## config.mk

```make
export PLATFORM = asap7
export DESIGN_NAME = model_sequencer
export DESIGN_NICKNAME = d
export VERILOG_FILES = /design/src/rtl/model_pkg.sv /design/src/rtl/model_desc_decode.sv /design/src/rtl/model_sequencer.sv
export SDC_FILE = /design/constraint.sdc
export NUM_CORES = 1
export LEC_CHECK = 0
export BUFFER_PORTS_ARGS = -buffer_cell BUFx2_ASAP7_75t_R
export CORE_AREA = 2 2 13.8 14
export CORNER = BC
export CTS_CLUSTER_DIAMETER = 50
export CTS_CLUSTER_SIZE = 14
export DETAILED_ROUTE_END_ITERATION = 6
export DIE_AREA = 0 0 15.8 16
export GPL_ROUTABILITY_DRIVEN = 0
export GPL_TIMING_DRIVEN = 0
export PLACE_DENSITY = 0.66
export SYNTH_ARGS = -nofsm -noshare
export SYNTH_HDL_FRONTEND = slang
export SYNTH_SLANG_ARGS = --single-unit
```

## constraint.sdc

```tcl
# times in ps, capacitances in fF
create_clock -name clk -period 545 [get_ports clk]
set_input_delay 109 -clock clk [delete_from_list [all_inputs] [get_ports clk]]
set_output_delay 109 -clock clk [all_outputs]
set_load 2 [all_outputs]
```

## src/rtl/model_pkg.sv

```systemverilog
// Shared definitions for the model descriptor sequencer:
// descriptor field positions, stride and FSM encoding.
package model_pkg;

   localparam int DESC_WORDS = 3;

   localparam int W0_LAST    = 17;
   localparam int W0_ACT_HI  = 16;
   localparam int W0_ACT_LO  = 14;
   localparam int W0_WB_HI   = 10;
   localparam int W0_WB_LO   = 0;
   localparam int WX_LEN_HI  = 17;
   localparam int WX_LEN_LO  = 9;
   localparam int WX_BASE_HI = 8;
   localparam int WX_BASE_LO = 0;

   typedef enum logic [2:0] {
      S_IDLE,
      S_RD0,
      S_RD1,
      S_RD2,
      S_CAP,
      S_ISSUE,
      S_DONE
   } state_t;

   typedef struct packed {
      logic       last;
      logic [2:0] act;
      logic [10:0] wbase;
      logic [8:0] in_base;
      logic [8:0] in_len;
      logic [8:0] out_base;
      logic [8:0] out_len;
   } desc_t;

endpackage

```

## src/rtl/model_desc_decode.sv

```systemverilog
// Splits the three captured descriptor words into layer fields.
// Reserved bits of W0 are intentionally ignored.
module model_desc_decode
   import model_pkg::*;
#(
   parameter int MODEL_DATA_WIDTH = 18
) (
   input  logic [MODEL_DATA_WIDTH-1:0] w0,
   input  logic [MODEL_DATA_WIDTH-1:0] w1,
   input  logic [MODEL_DATA_WIDTH-1:0] w2,
   output desc_t                       desc
);

   always_comb begin
      desc          = '0;
      desc.last     = w0[W0_LAST];
      desc.act      = w0[W0_ACT_HI:W0_ACT_LO];
      desc.wbase    = w0[W0_WB_HI:W0_WB_LO];
      desc.in_len   = w1[WX_LEN_HI:WX_LEN_LO];
      desc.in_base  = w1[WX_BASE_HI:WX_BASE_LO];
      desc.out_len  = w2[WX_LEN_HI:WX_LEN_LO];
      desc.out_base = w2[WX_BASE_HI:WX_BASE_LO];
   end

endmodule

```

## src/rtl/model_sequencer.sv

```systemverilog
// Walks a chain of 3-word layer descriptors in model memory
// and issues each layer over a valid/ready handshake.
module model_sequencer
   import model_pkg::*;
#(
   parameter int MODEL_ADDR_WIDTH = 10,
   parameter int MODEL_DATA_WIDTH = 18,
   parameter int MAX_LAYERS       = 64
) (
   input  logic                        clk,
   input  logic                        rst_n,
   input  logic                        start,
   input  logic                        abort,
   input  logic [MODEL_ADDR_WIDTH-1:0] base_addr,
   output logic                        busy,
   output logic                        done,
   output logic                        error,
   input  logic                        ld_req,
   input  logic [MODEL_ADDR_WIDTH-1:0] ld_addr,
   input  logic [MODEL_DATA_WIDTH-1:0] ld_data,
   output logic                        ld_ack,
   output logic                        mm_ena,
   output logic                        mm_wea,
   output logic [MODEL_ADDR_WIDTH-1:0] mm_addra,
   output logic [MODEL_DATA_WIDTH-1:0] mm_dla,
   output logic                        mm_enb,
   output logic [MODEL_ADDR_WIDTH-1:0] mm_addrb,
   input  logic [MODEL_DATA_WIDTH-1:0] mm_dob,
   output logic                        lyr_valid,
   input  logic                        lyr_ready,
   output logic                        lyr_last,
   output logic [2:0]                  lyr_act,
   output logic [10:0]                 lyr_wbase,
   output logic [8:0]                  lyr_in_base,
   output logic [8:0]                  lyr_in_len,
   output logic [8:0]                  lyr_out_base,
   output logic [8:0]                  lyr_out_len,
   output logic [5:0]                  lyr_idx
);

   localparam int AW = MODEL_ADDR_WIDTH;
   localparam int IW = 6;

   state_t                state;
   state_t                next;
   logic [AW-1:0]         ptr;
   logic [IW-1:0]         idx;
   logic                  err;
   logic [MODEL_DATA_WIDTH-1:0] w0;
   logic [MODEL_DATA_WIDTH-1:0] w1;
   logic [MODEL_DATA_WIDTH-1:0] w2;
   desc_t                 desc;
   logic                  at_limit;
   logic                  take;

   model_desc_decode #(
      .MODEL_DATA_WIDTH(MODEL_DATA_WIDTH)
   ) u_decode (
      .w0  (w0),
      .w1  (w1),
      .w2  (w2),
      .desc(desc)
   );

   assign busy     = (state != S_IDLE);
   assign ld_ack   = ld_req & ~busy & rst_n;
   assign mm_ena   = ld_ack;
   assign mm_wea   = ld_ack;
   assign mm_addra = ld_addr;
   assign mm_dla   = ld_data;
   assign at_limit = (idx == IW'(MAX_LAYERS - 1));
   assign take     = (state == S_ISSUE) & lyr_ready & ~abort;

   assign error        = err;
   assign lyr_idx      = idx;
   assign lyr_last     = desc.last;
   assign lyr_act      = desc.act;
   assign lyr_wbase    = desc.wbase;
   assign lyr_in_base  = desc.in_base;
   assign lyr_in_len   = desc.in_len;
   assign lyr_out_base = desc.out_base;
   assign lyr_out_len  = desc.out_len;

   always_comb begin
      next      = state;
      mm_enb    = 1'b0;
      mm_addrb  = ptr;
      lyr_valid = 1'b0;
      done      = 1'b0;
      unique case (state)
         S_IDLE: if (start) next = S_RD0;
         S_RD0: begin
            mm_enb = 1'b1;
            next   = S_RD1;
         end
         S_RD1: begin
            mm_enb   = 1'b1;
            mm_addrb = ptr + AW'(1);
            next     = S_RD2;
         end
         S_RD2: begin
            mm_enb   = 1'b1;
            mm_addrb = ptr + AW'(2);
            next     = S_CAP;
         end
         S_CAP: next = S_ISSUE;
         S_ISSUE: begin
            lyr_valid = 1'b1;
            if (lyr_ready) begin
               next = (desc.last | at_limit) ? S_DONE : S_RD0;
            end
         end
         S_DONE: begin
            done = 1'b1;
            next = S_IDLE;
         end
         default: next = S_IDLE;
      endcase
      // abort wins over any handshake in flight
      if (abort && state != S_IDLE) next = S_IDLE;
   end

   always_ff @(posedge clk) begin
      if (!rst_n) begin
         state <= S_IDLE;
         ptr   <= '0;
         idx   <= '0;
         err   <= 1'b0;
         w0    <= '0;
         w1    <= '0;
         w2    <= '0;
      end else begin
         state <= next;
         if (state == S_IDLE && start) begin
            ptr <= base_addr;
            idx <= '0;
            err <= 1'b0;
         end
         if (state == S_RD1) w0 <= mm_dob;
         if (state == S_RD2) w1 <= mm_dob;
         if (state == S_CAP) w2 <= mm_dob;
         if (take && !desc.last) begin
            if (at_limit) begin
               err <= 1'b1;
            end else begin
               ptr <= ptr + AW'(DESC_WORDS);
               idx <= idx + IW'(1);
            end
         end
      end
   end

endmodule

```

## asap7_excerpts/config.mk

```make
# From asap7/config.mk (excerpt)
# A value set with ?= is a default, which the design's own settings replace.
export DONT_USE_CELLS          = *x1p*_ASAP7* *xp*_ASAP7*
export DONT_USE_CELLS          += SDF* ICG*
export IO_PLACER_H             ?= M4
export IO_PLACER_V             ?= M5
export PLACE_DENSITY ?= 0.60
export MIN_ROUTING_LAYER       ?= M2
export MIN_CLK_ROUTING_LAYER   ?= M4
export MAX_ROUTING_LAYER       ?= M7
```

## asap7_excerpts/tech.lef

```lef
# From asap7/lef/asap7_tech_1x_201209.lef (excerpt)
LAYER M1
  TYPE ROUTING ;
  DIRECTION VERTICAL ;
  PITCH 0.036 ;
  WIDTH 0.018 ;
END M1
LAYER M2
  TYPE ROUTING ;
  DIRECTION HORIZONTAL ;
  WIDTH 0.018 ;
  PITCH 0.045 0.036 ;
END M2
LAYER M3
  TYPE ROUTING ;
  DIRECTION VERTICAL ;
  PITCH 0.036 ;
  WIDTH 0.018 ;
END M3
LAYER M4
  TYPE ROUTING ;
  DIRECTION HORIZONTAL ;
  PITCH 0.048 ;
  WIDTH 0.024 ;
END M4
LAYER M5
  TYPE ROUTING ;
  DIRECTION VERTICAL ;
  PITCH 0.048 ;
  WIDTH 0.024 ;
END M5
LAYER M6
  TYPE ROUTING ;
  DIRECTION HORIZONTAL ;
  PITCH 0.064 ;
  WIDTH 0.032 ;
END M6
LAYER M7
  TYPE ROUTING ;
  DIRECTION VERTICAL ;
  PITCH 0.064 ;
  WIDTH 0.032 ;
  TYPE ROUTING ;
  DIRECTION VERTICAL ;
END M7
# From asap7/lef/asap7sc7p5t_28_R_1x_220121a.lef (excerpt)
SITE asap7sc7p5t
  CLASS CORE ;
  SIZE 0.054 BY 0.270 ;
END asap7sc7p5t
```

## asap7_excerpts/setRC.tcl

```tcl
# From asap7/setRC.tcl (excerpt)
# kohm/um and fF/um, for estimates until the routed wires are extracted.
set_layer_rc -layer M2 -resistance 4.62311E-02 -capacitance 1.84542E-01
set_layer_rc -layer M3 -resistance 3.63251E-02 -capacitance 1.53955E-01
set_layer_rc -layer M4 -resistance 2.03083E-02 -capacitance 1.89434E-01
set_layer_rc -layer M5 -resistance 1.93005E-02 -capacitance 1.71593E-01
set_layer_rc -layer M6 -resistance 1.18619E-02 -capacitance 1.76146E-01
set_layer_rc -layer M7 -resistance 1.25311E-02 -capacitance 1.47030E-01
set_wire_rc -signal -resistance 3.23151E-02 -capacitance 1.73323E-01
set_wire_rc -clock -resistance 5.13971E-02 -capacitance 1.44549E-01
```

## asap7_excerpts/cells.lib

```liberty
/* Excerpt of the cell library that the flow read, with its values unchanged. It holds, for a
   selection of cell families, the type with the most total area after synthesis (run 1). It also
   covers part of the worst setup path after synthesis (run 1). Some of that path's arcs have their
   delay table, with only the index points near the path's slews and loads. All files have the units
   and conditions of the first. Everything else is left out. */
/* asap7/lib/NLDM/asap7sc7p5t_INVBUF_RVT_FF_nldm_220122.lib.gz */
library (asap7sc7p5t_INVBUF_RVT_FF_nldm_211120) {
  delay_model : table_lookup;
  capacitive_load_unit (1,ff);
  leakage_power_unit : "1pW";
  time_unit : "1ps";
  voltage_unit : "1V";
  input_threshold_pct_fall : 50;
  input_threshold_pct_rise : 50;
  nom_temperature : 0;
  nom_voltage : 0.77;
  output_threshold_pct_fall : 50;
  output_threshold_pct_rise : 50;
  slew_lower_threshold_pct_fall : 10;
  slew_lower_threshold_pct_rise : 10;
  slew_upper_threshold_pct_fall : 90;
  slew_upper_threshold_pct_rise : 90;
  operating_conditions (PVT_0P77V_0C) {
    process : 1;
    temperature : 0;
    voltage : 0.77;
  }
  lu_table_template (delay_template_7x7_x1) {
    variable_1 : input_net_transition;
    variable_2 : total_output_net_capacitance;
  }
  cell (BUFx2_ASAP7_75t_R) {
    area : 0.0729;
    leakage_power () {
      value : 86.9786;
    }
    pin (Y) {
      direction : output;
      function : "A";
      timing () {
        related_pin : "A";
        timing_sense : positive_unate;
        timing_type : combinational;
        cell_rise (delay_template_7x7_x1) {
          index_1 ("5, 10, 20, 40");
          index_2 ("1.44, 2.88, 5.76, 11.52, 23.04");
          values ( \
            "12.833, 15.1458, 19.2469, 27.0069, 42.2618", \
            "14.375, 16.6819, 20.7855, 28.5441, 43.7948", \
            "17.1077, 19.4002, 23.4934, 31.2509, 46.5124", \
            "20.8177, 23.184, 27.2907, 35.1222, 50.3904" \
          );
        }
      }
    }
    pin (A) {
      direction : input;
      capacitance : 0.577042;
    }
  }
}
/* asap7/lib/NLDM/asap7sc7p5t_OA_RVT_FF_nldm_211120.lib.gz */
library (asap7sc7p5t_OA_RVT_FF_nldm_211120) {
  cell (OA211x2_ASAP7_75t_R) {
    area : 0.11664;
    leakage_power () {
      value : 109.87;
    }
    pin (Y) {
      direction : output;
      function : "(A1 * B * C) + (A2 * B * C)";
    }
    pin (A1) {
      direction : input;
      capacitance : 0.541166;
    }
    pin (A2) {
      direction : input;
      capacitance : 0.570419;
    }
    pin (B) {
      direction : input;
      capacitance : 0.437017;
    }
    pin (C) {
      direction : input;
      capacitance : 0.447261;
    }
  }
}
/* asap7/lib/NLDM/asap7sc7p5t_SIMPLE_RVT_FF_nldm_211120.lib.gz */
library (asap7sc7p5t_SIMPLE_RVT_FF_nldm_250407) {
  lu_table_template (delay_template_7x7) {
    variable_1 : input_net_transition;
    variable_2 : total_output_net_capacitance;
  }
  cell (AND3x1_ASAP7_75t_R) {
    area : 0.08748;
    pin (Y) {
      direction : output;
      function : "(A * B * C)";
      timing () {
        related_pin : "B";
        timing_sense : positive_unate;
        timing_type : combinational;
        cell_rise (delay_template_7x7) {
          index_1 ("10, 20");
          index_2 ("2.88, 5.76");
          values ( \
            "24.7689, 32.771", \
            "26.653, 34.652" \
          );
        }
      }
    }
    pin (A) {
      direction : input;
      capacitance : 0.653322;
    }
    pin (B) {
      direction : input;
      capacitance : 0.612447;
    }
    pin (C) {
      direction : input;
      capacitance : 0.645417;
    }
  }
  cell (NAND2x1_ASAP7_75t_R) {
    area : 0.08748;
    cell_leakage_power : 73.0228;
    leakage_power () {
      value : 73.0228;
    }
    pin (Y) {
      direction : output;
      function : "(!A) + (!B)";
    }
    pin (A) {
      direction : input;
      capacitance : 1.07898;
    }
    pin (B) {
      direction : input;
      capacitance : 1.08055;
    }
  }
}
/* asap7/lib/NLDM/asap7sc7p5t_SEQ_RVT_FF_nldm_220123.lib */
library (asap7sc7p5t_SEQ_RVT_FF_nldm_220123) {
  cell (DFFHQNx1_ASAP7_75t_R) {
    area : 0.2916;
    leakage_power () {
      value : 150.698;
    }
    pin (QN) {
      direction : output;
      function : "IQN";
    }
    pin (CLK) {
      direction : input;
      capacitance : 0.52201;
    }
    pin (D) {
      direction : input;
      capacitance : 0.62135;
    }
    ff (IQN,IQNN) {
      clocked_on : "CLK";
      next_state : "!D";
    }
  }
}
```

# Use of the excerpt's cells after synthesis (run 1)
# synth_cell_usage
cell	count	total_area_um2
DFFHQNx1	71	20.704
OA211x2	56	6.532
NAND2x1	58	5.074
BUFx2	49	3.572
AND3x1	13	1.137
types not in the excerpt (29)	186	15.644
total	433	52.663

# Slew, load and delay along the worst setup path after synthesis (run 1)
# No wires, ideal clock.
# synth_launch
path_kind	input port to output port
port_arrival_ps	109.0
# synth_path_arcs
cell	arc	edges	in_slew_ps	output_load_fF	cell_delay_ps
BUFx2	A -> Y	rise -> rise	0.0	6.00	18.0
BUFx2	A -> Y	rise -> rise	20.7	4.89	22.4
AND3x1	B -> Y	rise -> rise	17.7	3.15	27.0
BUFx2	A -> Y	rise -> rise	23.2	2.00	18.6
# synth_capture
arrival_time_ps	195.0
required_ps	436.0
setup_slack_ps	241.0

==> results.cfg, run 1 <==
[clock_tree]
ctsResizeCount = 0
clockRootBuffer = BUFx4
clock_sinks = 71
numCtsBuffers = 9
cts_setup_buffers = 0
clock_latency_ps = 47
htree_levels = 3
hold_buffers = 0
clkTransAtPathRegs_ps = 18
cts_buffer_depth = 2
cts_tree = done

[placement]
io_buffers = 136
hpwl_mm = 1.16
place_area_um2 = 65.1

[sta]
fmaxAchievable_mhz = 2760
skew_ps = 2.22
timing.final.crit_share_pct = 66.5
final_hold_viol_count = 0
tightest_slew_ps = 47.2
period_needed_ps = 362
slew_violations = 0
grt_setup_unrepaired = no
timing.setup.tns_ps = 0
slew_headroom_pct = 85.2
setup_violations = 0

[power]
combPwrFrac_pct = 43.7
switchingPower_w = 0.000308
p_leak_nw = 43.7
intPower_w = 0.000596
seqPwrFrac_pct = 36.0
pwr-share-clk_pct = 20.3
ir_worst_vdd_v = 0.00321
power_density_nw_per_um2 = 13400
swShare_pct = 34.1

[synth]
synth.area.top_cells = DFFHQNx1 39%, OA211x2 12%, NAND2x1 9.6%
yosys_warnings = 1
ys_async_sr_fraction_pct = 0
syn_inst = 433
syn_area_um2 = 52.7
yosysTopAreaCell = DFFHQNx1
ys_seq_elements = 71
synth_top_area_share_pct = 39.3
synth.distinct_cells = 34
synth_area_per_cell_um2 = 0.122
synthesis.nets = 495
ys_seq_area_share_pct = 39.3
synth-main-ff-cell = DFFHQNx1

[global_routing]
grt_pass1_vias = 4151
grt_util_all_layers_pct = 6.92
grt_start_max_net_pins = 13
gr-total-overflow = 0
grt_pass1_wl_mm = 2.23

[route]
drc = 0
postRouteAntennaNets = 0
wl_mm = 1.47
drt-vias-per-instance = 6.36
drt-initial-drc-count = 116
vias = 4268
avgRoutedWirePerCell_um = 2.18
first_pass_iters = 4

[floorplanning]
rows = 43
io_pins = 165
fp.coreArea_um2 = 136
dieArea_um2 = 253
chipWidth_um = 15.8
die_h_um = 16
start_util_pct = 38.7

[worst_setup_path]
cp.required_ps = 436
crit_type = reg -> out
cp.arrival_ps = 253
crit_path_max_fanout = 9
cp-end-kind = output port
worst_setup_path_start_kind = flip-flop

[finish]
drive_above_1_share_pct = 54.2
n_antenna_cell = 0
nets = 642
final_util_pct = 49.6
final_area_um2 = 67.4
area_growth_pct = 28.0

[flow_run]
max-cap-violations = 0

[hold_path]
min_path_type = reg -> reg

[status]
run_status = finished clean
==> metrics by stage <==
step	hold slack, ps	instances	setup slack, ps	total power [W]
after floorplan	41.4	433	241	0.000625
after global placement	43.1	655	208	0.000729
after detailed placement	42.9	655	207	0.000731
after CTS	43.9	671	182	0.000911
after global routing	45.8	671	174	0.000937
final	43.4	671	183	0.000904
==> cell type report <==
| type | instances | area (µm²) |
|---|---|---|
| Fill cell | 739 | 68.6 |
| Multi-Input combinational cell | 228 | 23.9 |
| Sequential cell | 71 | 20.7 |
| Timing Repair Buffer | 136 | 9.91 |
| Buffer | 59 | 4.71 |
| Inverter | 75 | 3.34 |
| Tap cell | 86 | 2.51 |
| Clock buffer | 14 | 2.17 |
| Clock inverter | 2 | 0.175 |
==> sequential cells by signal, summed over array words and instances, names as in the netlist <==
register / count
error: 1
lyr_idx: 6
ptr: 10
state: 3
w0: 15
w1: 18
w2: 18
==> final timing paths <==
check                           slack (ps)       start     endpoint  depth (start not counted)
worst max-delay path                   183    state[0]  mm_addrb[7]                          8
worst min-delay path                    43  lyr_idx[4]   lyr_idx[4]                          1
worst max register to register         350    state[0]       ptr[9]                          7
worst min register to register          43  lyr_idx[4]   lyr_idx[4]                          1
==> layout by cell type (no fill, tap or decap), types with 8 or more instances in the layout <==
| cell type | Yosys | final |
|---|---|---|
| BUFx2 | 49 | 187 |
| AND2x2 | 11 | 11 |
| OA211x2 | 56 | 56 |
| BUFx4 | 0 | 9 |
| OA21x2 | 15 | 15 |
| DFFHQNx1 | 71 | 71 |
| AO32x1 | 11 | 11 |
| AND3x1 | 13 | 13 |
| AO21x1 | 9 | 9 |
| NAND2x1 | 58 | 58 |
| INVx1 | 73 | 73 |
| XNOR2x2 | 8 | 8 |
==> metal layers <==
metal | wire length [µm] | global-route usage, % | share of wire [%] | vias up
M7 | 0 | 0 | 0 | -
M6 | 0 | 0 | 0 | 0
M5 | 61 | 1.99 | 4.2 | 0
M4 | 254 | 6.30 | 17 | 74
M3 | 618 | 12.3 | 42 | 318
M2 | 531 | 13.7 | 36 | 2181
M1 | - | - | - | 1695
==> cells in the mapped netlist, types with 2 or more instances <==
library cell / number
OAI21x1: 4
OR3x1: 7
BUFx2: 49
OR2x2: 7
AO21x1: 9
AO22x1: 2
AND3x1: 13
XNOR2x2: 8
BUFx3: 5
INVx1: 73
OA21x2: 15
DFFHQNx1: 71
AND2x2: 11
NAND2x1: 58
OR3x4: 2
AND4x1: 3
OA211x2: 56
NOR2x1: 7
AOI211x1: 3
BUFx6f: 4
OR5x1: 3
AO32x1: 11
==> worst max-delay path, cell delays in order, from the launching register on <==
cell and delay [ps]:
DFFHQNx1 39, BUFx6f 18, AND2x4 16, OR5x1 33, BUFx3 19, OR4x2 35, NOR2x1 11, XNOR2x1 16
BUFx2 17
==> power by group through the flow <==
| stage | registers [W] | logic [W] | clock network, W |
|---|---|---|---|
| 2_1_floorplan | 0.000330 | 0.000295 | 0 |
| 3_3_place_gp | 0.000333 | 0.000396 | 0 |
| 3_5_place_dp | 0.000334 | 0.000397 | 0 |
| 4_1_cts | 0.000326 | 0.000399 | 0.000185 |
| 5_1_grt | 0.000329 | 0.000417 | 0.000191 |
| 6_report | 0.000326 | 0.000395 | 0.000183 |
==> cells by family after synthesis <==
logic type	share of synthesized area [%]
buf+inv	15.3
compound gates	22.6
flops	39.3
simple gates	19.8
xor+xnor	3.07
No activity file was read; power rests on OpenSTA's default activity.
==> run 2: changes to the inputs <==
Settings changed: ABC_AREA from default to 1, CORE_AREA 2 2 13.8 14 to 2 2 14.1 14.3, DIE_AREA 0 0 15.8 16 to 0 0 16.1 16.3, PLACE_DENSITY 0.66 to 0.68.
Clock period 545 ps to 310 ps, I/O delays scaled along.
==> results.cfg, run 2 <==
[synth]
ys_async_sr_fraction_pct = 0
synth.area.top_cells = DFFHQNx1 37%, OA21x2 14%, NAND2x1 6.9%
synth.distinct_cells = 26
synthSimpleGateAreaFrac_pct = 16.8
syn_area_um2 = 55.7
synth_area_per_cell_um2 = 0.119
syn_inst = 467
synthXorXnorAreaFrac_pct = 3.17
synth_comb_area_leader = compound AO/OA/AOI/OAI gates
yosysMostFrequentCell = INVx1
synth_commonest_cells = 87 x INVx1, 79 x OA21x2, 71 x DFFHQNx1
yosys_warnings = 1
synthAdderAreaFrac_pct = 0
ys_seq_area_share_pct = 37.2
synth-main-ff-cell = DFFHQNx1
ys_seq_elements = 71
synthesis.nets = 529
yosysTopAreaCell = DFFHQNx1
synth_compound_area_share_pct = 28.7
synth_top_area_share_pct = 37.2

[global_routing]
grt_pass1_vias = 4149
grt_util_all_layers_pct = 6.85
grt_pass1_wl_mm = 2.28
gr-total-overflow = 0
grt_start_max_net_pins = 13

[route]
drt-vias-per-instance = 6.20
first_pass_iters = 4
wl_m2_um = 595
wl_mm = 1.50
m4_length_um = 184
drt-initial-drc-count = 61
top_layer = M5
dr_wl_m3_um = 640
drc = 0
vias = 4383
avgRoutedWirePerCell_um = 2.12
postRouteAntennaNets = 0

[finish]
area_growth_pct = 27.0
multiInputGateArea_um2 = 27.2
final_cells = 707
top_regs = w1 x18, w2 x18, w0 x15
drive_above_1_share_pct = 52.3
final_area_um2 = 70.7
ff_latch_area_um2 = 20.7
n_antenna_cell = 0
nets = 676
layout_common_cells = 184 x BUFx2, 86 x INVx1, 79 x OA21x2, 71 x DFFHQNx1, 44 x NAND2x1
final_util_pct = 49.4
fill_cells = 802
final_common_cell = BUFx2

[floorplanning]
io_pins = 165
rows = 44
dieArea_um2 = 262
chipWidth_um = 16.1
fp.coreArea_um2 = 143
start_util_pct = 38.9
die_h_um = 16.3

[clock_tree]
cts_tree = done
hold_buffers = 0
htree_levels = 3
numCtsBuffers = 9
clockRootBuffer = BUFx4
cts_setup_buffers = 0
cts_buffer_depth = 2
clkTransAtPathRegs_ps = 18
clock_latency_ps = 48
clock_sinks = 71
ctsResizeCount = 0

[worst_setup_path]
cp-end-kind = output port
cp.arrival_ps = 235
crit_path_max_fanout = 10
worst_setup_path_start_kind = flip-flop
crit_type = reg -> out
cpMaxStageDelayCell = DFFHQNx1
cp.required_ps = 248
path_cells = BUFx6f -> INVx1 -> NOR2x1 -> NAND2x1 -> BUFx3 -> XOR2x2 -> BUFx2
critPathMaxStageDelay_ps = 39

[placement]
place_area_um2 = 68.1
io_buffers = 136
post-place-cells = 691
hpwl_mm = 1.24
pre_cts_ws_ps = 58.1

[sta]
slew_headroom_pct = 80.2
grt_setup_unrepaired = no
tightest_slew_ps = 63.5
final_hold_viol_count = 0
timing.setup.tns_ps = 0
skew_ps = 2.56
setup_violations = 0
timing.final.crit_share_pct = 96.0
fin_ws_ps = 12.5
period_needed_ps = 297
fmaxAchievable_mhz = 3360
slew_violations = 0

[power]
power_density_nw_per_um2 = 17400
p_leak_nw = 46.7
ir_worst_vdd_v = 0.00609

[flow_run]
max-cap-violations = 0

[status]
run_status = finished clean

[hold_path]
min_path_type = in -> reg
run 2: cell types whose count changed after synthesis, sizes merged, moves of 11 or more:
| cell | previous run | this run |
|---|---|---|
| AO32 | 11 | 0 |
| NOR2 | 7 | 25 |
| AOI21 | 0 | 23 |
| OA21 | 15 | 79 |
| OA211 | 56 | 15 |
| INV | 75 | 87 |
| NAND2 | 58 | 45 |
run 2: path summary, 6_finish.rpt:
path                                    from           to  slack (ps)  depth (start not counted)
worst min-delay path            base_addr[0]       ptr[0]          28                          3
worst min register to register        ptr[9]       ptr[9]          47                          3
worst max register to register      state[0]       ptr[9]         105                          9
worst max-delay path                state[2]  mm_addrb[0]          13                          7
run 2: power by group:
| group | internal (W) | switching (W) | leakage, nW |
|---|---|---|---|
| clock | 0.000199 | 0.000133 | 2.14 |
| combinational | 0.000205 | 0.000235 | 32.9 |
| sequential | 0.000429 | 0.0000256 | 11.7 |
run 2: final cells by class:
cell class | count | area share [%]
repair buffers | 136 | 14.0
flip-flops and latches | 71 | 29.3
multi-input cells | 257 | 38.4
well taps | 88 | 3.63
inverters | 87 | 5.40
plain buffers | 52 | 5.75
clock buffers | 15 | 3.30
clock inverters | 1 | 0.165
run 2: worst max-delay path, delay by kind of cell (launching register included):
family | cells | cell delay [ps]
xor+xnor | 1 | 27
flops | 1 | 39
simple gates | 2 | 44
buf+inv | 4 | 75
run 2: layer usage:
layer  global-route usage [%]  vias to the layer above
M2                       14.8                     2271
M5                       2.08                        0
M7                          0                        -
M3                       12.6                      287
M6                          0                        0
M1                          -                     1751
M4                       4.14                       74
run 2: kinds of logic after synthesis:
family | after synthesis
DFF | 71
xor gates and xnor gates | 11
buffers and inverters | 139
AOI/OAI and AO/OA | 148
and+or+nand+nor | 98
run 2: stage by stage:
stage	hold WS, ps	total power, W
floorplan	45.4	0.000796
global placement	46.4	0.000908
detailed placement	46.8	0.000910
CTS	26.9	0.00123
global route	25.1	0.00126
finish	27.8	0.00123
==> run 3: changes to the inputs <==
Settings changed: CORE_AREA 2 2 14.1 14.3 to 2 2 13.1 15.4, DIE_AREA 0 0 16.1 16.3 to 0 0 15.1 17.4.
==> results.cfg, run 3 (same netlist as run 2, synthesis figures left out) <==
[worst_setup_path]
path_cells = BUFx2 -> NOR2x1 -> AND2x2 -> INVx1 -> OR2x2 -> NOR2x1 -> XOR2x2 -> BUFx2
cpMaxStageDelayCell = DFFHQNx1
reg2reg_from = state[0]
cp.required_ps = 248
reg2regPathDepth = 8
crit_type = reg -> out
worstPathBufferInverterCount = 3
regToRegEndpoint = ptr[1]
worst_setup_path_start_kind = flip-flop
cp.arrival_ps = 234
cp-end-kind = output port
critPathTopFamily = simple AND/OR/NAND/NOR gates
critPathMaxStageDelay_ps = 37
crit_path_max_fanout = 6
reg2reg_setup_slack_ps = 106

[clock_tree]
hold_buffers = 0
htree_levels = 3
cts_buffer_depth = 2
clock_sinks = 71
numCtsBuffers = 9
clkTransAtPathRegs_ps = 18
clockRootBuffer = BUFx4
cts_tree = done
clock_latency_ps = 48

[finish]
fill_cells = 834
top_regs = w1 x18, w2 x18, w0 x15
final_common_cell = BUFx2
drive_above_1_share_pct = 52.3
n_antenna_cell = 0
ff_latch_area_um2 = 20.7
nets = 676
final_util_pct = 48.3
final_area_um2 = 70.4
layout_common_cells = 184 x BUFx2, 86 x INVx1, 79 x OA21x2, 71 x DFFHQNx1, 44 x NAND2x1
area_growth_pct = 26.4
multiInputGateArea_um2 = 27.2

[placement]
hpwl_mm = 1.23
io_buffers = 136
place_area_um2 = 68.4

[floorplanning]
start_util_pct = 38.2
chipWidth_um = 15.1
dieArea_um2 = 263
fp.coreArea_um2 = 146
rows = 49
die_h_um = 17.4
io_pins = 165

[route]
first_pass_iters = 4
avgRoutedWirePerCell_um = 2.07
drc = 0
drt-vias-per-instance = 6.12
vias = 4389
drt-initial-drc-count = 30
postRouteAntennaNets = 0
wl_mm = 1.48

[sta]
setup_violations = 0
timing.final.crit_share_pct = 95.5
fmaxAchievable_mhz = 3380
skew_ps = 2.42
final_hold_viol_count = 0
slew_headroom_pct = 79.8
timing.setup.tns_ps = 0
period_needed_ps = 296
tightest_slew_ps = 64.6
slew_violations = 0
grt_setup_unrepaired = no

[hold_path]
hold_end = ptr[2]
min_path_cells = 3
min_path_type = in -> reg
hp-start = base_addr[2]

[status]
run_status = finished clean

[global_routing]
grt_pass1_vias = 4247
grt_pass1_wl_mm = 2.26
grt_start_max_net_pins = 13
gr-total-overflow = 0
grt_util_all_layers_pct = 6.77

[power]
power_density_nw_per_um2 = 16500
p_leak_nw = 46.1
ir_worst_vdd_v = 0.00640

[flow_run]
max-cap-violations = 0
==> run 3: cell types whose count changed in the layout (fill, tap and decap cells not counted), sizes merged <==
cell / previous run / this run
BUF: 203 / 201
INV: 88 / 90
==> run 3: layout make-up <==
class	count	share of cell area, %
Clock buffer	13	2.24
Multi-Input combinational cell	257	38.6
Sequential cell	71	29.4
Buffer	52	5.78
Inverter	87	5.43
Clock inverter	3	0.394
Timing Repair Buffer	136	14.1
Tap cell	98	4.06
==> run 3: worst max-delay path by stage <==
stage,startpoint,endpoint,slack [ps],depth (start not counted)
3_3_place_gp,state[2],mm_addrb[9],60,9
6_report,ptr[2],mm_addrb[9],14,8
2_1_floorplan,state[2],mm_addrb[9],84,8
3_5_place_dp,rst_n,mm_wea,60,6
5_1_grt,ptr[2],mm_addrb[9],3,8
4_1_cts,state[2],mm_addrb[9],6,9
==> run 3: through the flow <==
step | power [W] | setup WS [ps] | hold WS [ps] | std cells
global placement | 0.000907 | 59.6 | 46.6 | 701
global route | 0.00120 | 3.37 | 25.0 | 717
CTS | 0.00116 | 5.57 | 26.2 | 717
finish | 0.00116 | 14.0 | 27.6 | 717
floorplan | 0.000796 | 84.4 | 45.4 | 467
detailed placement | 0.000910 | 60.0 | 47.1 | 701
==> run 3: repair_timing <==
| item | 4_1_cts | 5_1_grt |
|---|---|---|
| setup buffers | 0 | 0 |
| resized for setup | 0 | 3 |
| hold endpoints to repair | 0 | 0 |
| setup endpoints to repair | 0 | 1 |
==> run 3: worst min-delay path: stages <==
cell     delay [ps]
BUFx2            11
AOI22x1           8
AOI21x1           6
==> run 3: power breakdown <==
part / total, W / internal (W) / switching [W]
Combinational: 0.000440 / 0.000206 / 0.000234
Sequential: 0.000455 / 0.000429 / 0.0000258
Clock: 0.000264 / 0.000131 / 0.000133
Total: 0.00116 / 0.000766 / 0.000393
==> run 3: per-layer routing <==
metal  part of all wire, %  track usage [%]  routed length, µm  up-vias
M7                       0                0                  0        -
M4                      11             3.45                162       96
M5                     7.7             3.56                114        0
M1                       -                -                  -     1751
M2                      36             13.2                538     2280
M3                      45             13.1                669      262
M6                       0                0                  0        0
